### src/rtl/pin_entry_verifier.sv
// PIN entry stage: assembles BCD keypad digits, compares them with the stored PIN and tracks failed
// attempts up to lockout. Define PIN_TIMEOUT_EN to build the inter-digit timeout counter.
module pin_entry_verifier #(
  parameter int NUM_DIGITS     = 4,
  parameter int MAX_ATTEMPTS   = 3,
  parameter int TIMEOUT_CYCLES = 1024
) (
  input  logic                             clock,
  input  logic                             reset,
  input  logic                             tarjeta_recibida,
  input  logic                             cancelar,
  input  logic                             digito_stb,
  input  logic [3:0]                       digito,
  input  logic [4*NUM_DIGITS-1:0]          pin,
  output logic [$clog2(NUM_DIGITS+1)-1:0]  digit_count,
  output logic                             busy,
  output logic                             pin_ok,
  output logic                             pin_incorrecto,
  output logic                             advertencia,
  output logic                             bloqueo,
  output logic                             timeout
);

  localparam int PinW  = 4 * NUM_DIGITS;
  localparam int CntW  = $clog2(NUM_DIGITS + 1);
  localparam int FailW = $clog2(MAX_ATTEMPTS + 1);

  typedef enum logic [1:0] {
    IDLE,
    COLLECT,
    CHECK,
    LOCKED
  } state_t;

  state_t            state_q, state_d;
  logic [PinW-1:0]   entered_q, entered_d;
  logic [CntW-1:0]   count_q, count_d;
  logic [FailW-1:0]  fails_q, fails_d;
  logic [FailW-1:0]  fails_inc;
  logic              warn_q, warn_d;
  logic              res_ok_q, res_ok_d;
  logic              res_bad_q, res_bad_d;
  logic              digit_valid;
  logic              timer_fire;

  assign digit_valid = digito_stb && (digito <= 4'd9);
  assign fails_inc   = fails_q + FailW'(1);
  assign digit_count = count_q;

`ifdef PIN_TIMEOUT_EN
  localparam int TimerW = (TIMEOUT_CYCLES > 1) ? $clog2(TIMEOUT_CYCLES) : 1;
  localparam logic [TimerW-1:0] TimerLast = TimerW'(TIMEOUT_CYCLES - 1);

  logic [TimerW-1:0] timer_q, timer_d;

  // The timer saturates while no digit is pending; the first accepted digit restarts it.
  always_comb begin
    timer_fire = (state_q == COLLECT) && !cancelar && !digit_valid &&
                 (count_q != '0) && (timer_q == TimerLast);
    timer_d    = timer_q;
    if (state_q != COLLECT || digit_valid || timer_fire) begin
      timer_d = '0;
    end else if (timer_q != TimerLast) begin
      timer_d = timer_q + TimerW'(1);
    end
  end
`else
  assign timer_fire = 1'b0;
  // Constant 0; TIMEOUT_CYCLES only matters when the timer is built.
  assign timeout    = 1'b0 && (TIMEOUT_CYCLES == 0);
`endif

  // NOTE: every variable gets a default before the case so no path leaves it unassigned (no latches).
  always_comb begin
    state_d   = state_q;
    entered_d = entered_q;
    count_d   = count_q;
    fails_d   = fails_q;
    warn_d    = warn_q;
    res_ok_d  = 1'b0;
    res_bad_d = 1'b0;

    unique case (state_q)
      IDLE: begin
        if (tarjeta_recibida) begin
          state_d   = COLLECT;
          entered_d = '0;
          count_d   = '0;
          fails_d   = '0;
          warn_d    = 1'b0;
        end
      end

      COLLECT: begin
        if (cancelar) begin
          state_d   = IDLE;
          entered_d = '0;
          count_d   = '0;
          fails_d   = '0;
          warn_d    = 1'b0;
        end else if (digit_valid) begin
          entered_d = {entered_q[PinW-5:0], digito};
          count_d   = count_q + CntW'(1);
          if (count_q == CntW'(NUM_DIGITS - 1)) state_d = CHECK;
        end else if (timer_fire) begin
          entered_d = '0;
          count_d   = '0;
        end
      end

      CHECK: begin
        if (entered_q == pin) begin
          res_ok_d = 1'b1;
          fails_d  = '0;
          warn_d   = 1'b0;
          state_d  = IDLE;
        end else begin
          res_bad_d = 1'b1;
          fails_d   = fails_inc;
          entered_d = '0;
          count_d   = '0;
          if (fails_inc == FailW'(MAX_ATTEMPTS)) begin
            warn_d  = 1'b0;
            state_d = LOCKED;
          end else begin
            if (fails_inc == FailW'(MAX_ATTEMPTS - 1)) warn_d = 1'b1;
            state_d = COLLECT;
          end
        end
      end

      LOCKED: state_d = LOCKED;

      default: state_d = IDLE;
    endcase
  end

  // Result pulses and the warning/lock levels leave through one more register stage so they appear
  // together, two edges after the final digit.
  // NOTE: sequential state uses non-blocking assignments only, so every flop sees pre-edge values.
  always_ff @(posedge clock) begin
    // NOTE: the PIN datapath is reset together with control; a stale entry must never be compared.
    if (reset) begin
      state_q        <= IDLE;
      entered_q      <= '0;
      count_q        <= '0;
      fails_q        <= '0;
      warn_q         <= 1'b0;
      res_ok_q       <= 1'b0;
      res_bad_q      <= 1'b0;
      busy           <= 1'b0;
      pin_ok         <= 1'b0;
      pin_incorrecto <= 1'b0;
      advertencia    <= 1'b0;
      bloqueo        <= 1'b0;
`ifdef PIN_TIMEOUT_EN
      timer_q        <= '0;
      timeout        <= 1'b0;
`endif
    end else begin
      state_q        <= state_d;
      entered_q      <= entered_d;
      count_q        <= count_d;
      fails_q        <= fails_d;
      warn_q         <= warn_d;
      res_ok_q       <= res_ok_d;
      res_bad_q      <= res_bad_d;
      busy           <= (state_d == COLLECT) || (state_d == CHECK);
      pin_ok         <= res_ok_q;
      pin_incorrecto <= res_bad_q;
      advertencia    <= warn_q;
      bloqueo        <= (state_q == LOCKED);
`ifdef PIN_TIMEOUT_EN
      timer_q        <= timer_d;
      timeout        <= timer_fire;
`endif
    end
  end

endmodule

### config.mk
export PLATFORM = asap7
export DESIGN_NAME = pin_entry_verifier
export DESIGN_NICKNAME = d
export VERILOG_FILES = /design/src/rtl/pin_entry_verifier.sv
export SDC_FILE = /design/constraint.sdc
export NUM_CORES = 1
export LEC_CHECK = 0
export ABC_AREA = 1
export BUFFER_PORTS_ARGS = -buffer_cell BUFx2_ASAP7_75t_R
export CAP_MARGIN = 20
export CORE_MARGIN = 2.5
export CORE_UTILIZATION = 30
export CORNER = BC
export CTS_CLUSTER_SIZE = 30
export DETAILED_ROUTE_END_ITERATION = 12
export SKIP_CTS_REPAIR_TIMING = 1
export SYNTH_ARGS = -nofsm -noshare
export SYNTH_HDL_FRONTEND = slang
export SYNTH_SLANG_ARGS = --single-unit
### constraint.sdc
# times in ps, capacitances in fF
create_clock -name clock -period 580 [get_ports clock]
set_input_delay 29 -clock clock [delete_from_list [all_inputs] [get_ports clock]]
set_output_delay 29 -clock clock [all_outputs]
set_load 3 [all_outputs]
==> results_dict.tcl, run 1 <==
set metrics [dict create \
    max_freq_mhz 3267 \
    grt-ovfl-total 0 \
    ir_drop_mv 1.121 \
    die_w_um 15.36 \
    crit_fanout 20 \
    setup_violations 0 \
    num_rows 37 \
    r2r_cells 7 \
    syn-num-nets 286 \
    via_count 2017 \
    nets 314 \
    cts_root_buf "BUFx2" \
    avgSynthCellArea_um2 0.1233 \
    clk_path_buf_depth 2 \
    rrSetupSlack_ps 274 \
    io_buffers 32 \
    grt_usage_pct 3.043 \
    die_h_um 15.36 \
    min_from "digito[0]" \
    hp-class "in -> reg" \
    pin_count 34 \
    synth_area_um2 32.19 \
    yosysMostFrequentCell "NAND2x1" \
    fin_util_pct 35.16 \
    core_area_um2 103.0 \
    total_leakage_power_uw 0.02237 \
    cp.arrival_ps 338 \
    dominantRegCellSynth "DFFHQNx1" \
    tritoncts "built" \
    grt_pass1_vias 1925 \
    fillers 511 \
    clock-sinks 31 \
    hpwlAfterDp_um 467.3 \
    max_cap_violations 0 \
    drt_pre_antenna_iters 3 \
    slew_violations 0 \
    worst_setup_path_start_kind "flop" \
    insertion_delay_ps 37 \
    tns_ps 0 \
    period_share_pct 52.77 \
    grt_max_degree 27 \
    ys_seq_elements 31 \
    final-hold-violation-count 0 \
    rsz0062_at_grt "false" \
    synthToLayoutAreaGrowth_pct 12.54 \
    r2r-end "digit_count[2]" \
    viasPerCell 5.541 \
    crit_type "reg -> reg" \
    synth_top_area_cell "DFFHQNx1" \
    cts_made_buffers 5 \
    initial_utilization_pct 31.24 \
    synth-seq-area-share_pct 28.08 \
    async_flop_share_pct 0 \
    h-tree-depth 2 \
    num_antenna_cells 0 \
    gp_congestion 0.5191 \
    status "finished clean" \
    r2r-start "state_q[0]" \
    total_power_uw 169.3 \
    routed_wl_um 566 \
    grt_pass1_wl_um 923 \
    synthCells 261 \
    synth_cell_types 23 \
    end_kind "flop" \
    wire_per_inst_um 1.555 \
    die_area_um2 235.9 \
    synthTopCellsByArea "DFFHQNx1 (28%), NAND2x1 (10%), AOI21x1 (9.1%)" \
    synth.top_cell.area_share_pct 28.08 \
    synthTopCellsByCount "NAND2x1 (37), INVx1 (32), DFFHQNx1 (31)" \
    p_per_area_mw_per_mm2 4673 \
    drtIter0Drc 38 \
    fin_crit_ps 306.1 \
    ys.warnings.count 1 \
    worstHoldEndpoint "entered_q[0]" \
    drc 0 \
    min_path_cells 4 \
    worst_pin_slew_ps 186.3 \
    clock_skew_ps 3.669 \
    relSlewSlack_pct 41.78 \
    drive_gt1_share_pct 28.28 \
    ant_nets 0 \
    cts.clk_slew.worst_paths_ps 22 \
    fin_hold_ws_ps 18.21 \
    cp.required_ps 612 \
]
sequential cells by signal, summed over array words and instances, names as in the netlist, 2 cells and up:
signal and count:
entered_q 16, digit_count 3, fails_q 2, state_q 2
report_power, final:
part           internal (uW)  switching, uW  total [uW]
sequential              81.0          0.714        81.7
combinational           13.2           19.5        32.7
clock                   27.5           27.4        54.9
through the flow:
stage                     area [um2]  worst slack [ps]  cells
after floorplan                32.19             382.5    261
after global placement         35.49             269.9    356
after detailed placement       35.49             264.5    356
after CTS                      36.23             279.4    364
after global routing           36.23             264.1    364
final                          36.23             273.9    364
logic make-up (layout without fill, tap and decap cells):
kind of cell / count (synthesis) / count (layout) / share of synthesized area [%]
AND/OR/NAND/NOR: 97 / 97 / 27.26
AO/OA/AOI/OAI: 54 / 54 / 19.29
buffers and inverters: 45 / 74 / 8.424
XOR/XNOR: 33 / 33 / 16.80
flip-flops: 31 / 31 / 28.08
other: 1 / 1 / 0.1359
critical path, stage by stage (launching register included):
cell and delay, ps:
DFFHQNx1 45, INVx1 16, AND3x1 29, INVx2 12, OAI21x1 78, NOR2x2 74
NAND2x1 24, AOI21x1 9
metal layers:
layer | vias up | routed length (um) | track usage [%]
M7 | - | 0 | 0
M3 | 76 | 262 | 5.762
M5 | 0 | 40 | 1.600
M6 | 0 | 0 | 0
M2 | 1065 | 222 | 6.243
M1 | 852 | - | -
M4 | 24 | 41 | 1.285
worst max-delay path by stage:
stage,start,end,slack (ps),cells past startpoint
finish,state_q[0],digit_count[2],274,7
global route,state_q[0],entered_q[5],264,7
CTS,state_q[0],digit_count[2],279,7
detailed placement,cancelar,entered_q[3],264,8
global placement,cancelar,entered_q[8],270,8
floorplan,entered_q[0],digit_count[0],382,10
area by class of cell:
cell class	count	area, um2	share of cell area, %
clock buffers	8	0.7436	2.052
inverters	34	1.516	4.185
multi-input cells	184	20.40	56.30
flip-flops and latches	31	9.040	24.95
well taps	74	2.158	5.956
tie cells	1	0.04374	0.1207
repair buffers	32	2.333	6.439
placed cells by master, fill, tap and decap left out:
| master | count |
|---|---|
| OAI21x1 | 23 |
| NAND2x2 | 1 |
| OA21x2 | 2 |
| DFFHQNx1 | 31 |
| XNOR2x2 | 8 |
| XNOR2x1 | 8 |
| XOR2x2 | 17 |
| AND2x2 | 8 |
| BUFx12 | 1 |
| AO21x1 | 3 |
| INVx1 | 32 |
| NOR2x1 | 25 |
| AOI22x1 | 1 |
| NOR2x2 | 4 |
| INVx2 | 2 |
| AOI21x1 | 25 |
| BUFx2 | 39 |
| AND3x1 | 22 |
| TIELOx1 | 1 |
| NAND2x1 | 37 |
Power figures use the tool's default switching activity.
==> run 2: changes to the inputs <==
==> constraint.sdc (replaced) <==
# times in ps, capacitances in fF
create_clock -name clock -period 290 [get_ports clock]
set_input_delay 14.5 -clock clock [delete_from_list [all_inputs] [get_ports clock]]
set_output_delay 14.5 -clock clock [all_outputs]
set_load 3 [all_outputs]
==> results_dict.tcl, run 2 (same netlist as run 1, synthesis figures left out) <==
set metrics [dict create \
    fin_hold_ws_ps 2.272 \
    cts_made_buffers 5 \
    die_w_um 15.36 \
    setup_violations 0 \
    nets 316 \
    end_kind "flop" \
    cts_root_buf "BUFx2" \
    synthToLayoutAreaGrowth_pct 13.22 \
    largest-register "entered_q" \
    viasPerCell 5.445 \
    grt_max_degree 27 \
    power.share.sequential_pct 47.2 \
    crit_fanout 19 \
    power_frac_comb_pct 19.1 \
    ant_nets 0 \
    total_power_uw 346.2 \
    pin_count 34 \
    num_rows 37 \
    grt_pass1_vias 1913 \
    slew_violations 0 \
    h-tree-depth 2 \
    p_int_uw 245.3 \
    final_cell_mix "NAND2x1 (37), BUFx2 (37), INVx1 (32), DFFHQNx1 (31)" \
    via_count 1993 \
    drt_pre_antenna_iters 2 \
    io_buffers 32 \
    ir_drop_mv 2.249 \
    grt_pass1_wl_um 928 \
    tns_ps 0 \
    worst_pin_slew_ps 119.2 \
    fin_crit_ps 211.8 \
    largest_register_ffs 16 \
    clk_path_buf_depth 2 \
    insertion_delay_ps 38 \
    cp.required_ps 316 \
    hpwlAfterDp_um 473.9 \
    clock-sinks 31 \
    p_per_area_mw_per_mm2 9498 \
    cts.clk_slew.worst_paths_ps 22 \
    core_area_um2 103.0 \
    cp_slowest_cell "DFFHQNx1" \
    relSlewSlack_pct 62.75 \
    drtIter0Drc 27 \
    initial_utilization_pct 31.24 \
    grt-ovfl-total 0 \
    wire_per_inst_um 1.598 \
    rsz0062_at_grt "false" \
    crit_top_cell "NOR2x2" \
    fillers 554 \
    max_freq_mhz 4721 \
    num_antenna_cells 0 \
    status "finished clean" \
    period_share_pct 73.04 \
    total_leakage_power_uw 0.02259 \
    gp_congestion 0.5291 \
    die_area_um2 235.9 \
    drc 0 \
    path_cells "XNOR2x1 > NOR2x1 > NAND2x1 > NOR2x2 > NAND2x2 > NOR2x2 > NOR2x2 > NAND2x1 > AOI21x1" \
    max_cap_violations 0 \
    critPathMaxStageDelay_ps 50 \
    drive_gt1_share_pct 28.77 \
    p_sw_uw 100.8 \
    switching_share_pct 29.13 \
    routed_wl_um 585 \
    grt_usage_pct 3.104 \
    final-hold-violation-count 0 \
    hp-class "in -> reg" \
    die_h_um 15.36 \
    cp.arrival_ps 238 \
    tritoncts "built" \
    clock_power_share_pct 33.7 \
    worst_setup_path_start_kind "flop" \
    crit_type "reg -> reg" \
    clock_skew_ps 3.200 \
]
## run 2: cell count changes in the layout (fill, tap and decap cells not counted), sizes merged
cell and delta:
BUF +1, INV +1
## run 2: per-stage QoR
stage	worst slack, ps	area [um2]	utilization (%)	cells
CTS	77.83	36.45	35.38	366
detailed placement	84.21	35.66	34.61	358
global placement	86.19	35.66	34.61	358
floorplan	92.50	32.19	-	261
global route	70.91	36.45	35.38	366
finish	78.19	36.45	35.38	366
## run 2: cell type report
class                      count  area (um2)  share of cell area [%]
clock buffer                   7      0.7144                   1.960
clock inverter                 1     0.07290                  0.2000
inverter                      34       1.516                   4.160
multi-input combinational    184       20.40                   55.96
sequential                    31       9.040                   24.80
tap                           74       2.158                   5.920
tie                            1     0.04374                  0.1200
timing repair buffer          34       2.508                   6.880
## run 2: metal layers
layer / vias to the layer above / routed length (um) / global-route usage (%)
M7: - / 0 / 0
M6: 0 / 0 / 0
M5: 0 / 43 / 1.755
M4: 29 / 52 / 1.538
M3: 73 / 267 / 5.723
M2: 1029 / 221 / 6.242
M1: 862 / - / -
## run 2: final timing paths
check                                   from      endpoint  slack (ps)  cells after the start
worst max register to register  entered_q[6]  entered_q[7]          78                      9
worst min register to register      res_ok_q        pin_ok          31                      1
worst min-delay path               digito[0]  entered_q[0]           2                      4
worst max-delay path            entered_q[6]  entered_q[7]          78                      9
## run 2: power groups by stage
| stage | clock network, uW | logic (uW) | registers (uW) |
|---|---|---|---|
| after floorplan | 0 | 56.6 | 170 |
| after global placement | 0 | 66.5 | 170 |
| final | 117 | 66.3 | 163 |
| after detailed placement | 0 | 66.7 | 170 |
| after CTS | 119 | 66.8 | 163 |
| after global routing | 124 | 69.5 | 164 |
## run 2: worst max-delay path, delay by kind of cell (launching register included)
kind	cells	cell delay (ps)
AOI/OAI and AO/OA	1	12
xor gates and xnor gates	1	22
DFF	1	50
and+or+nand+nor	7	112
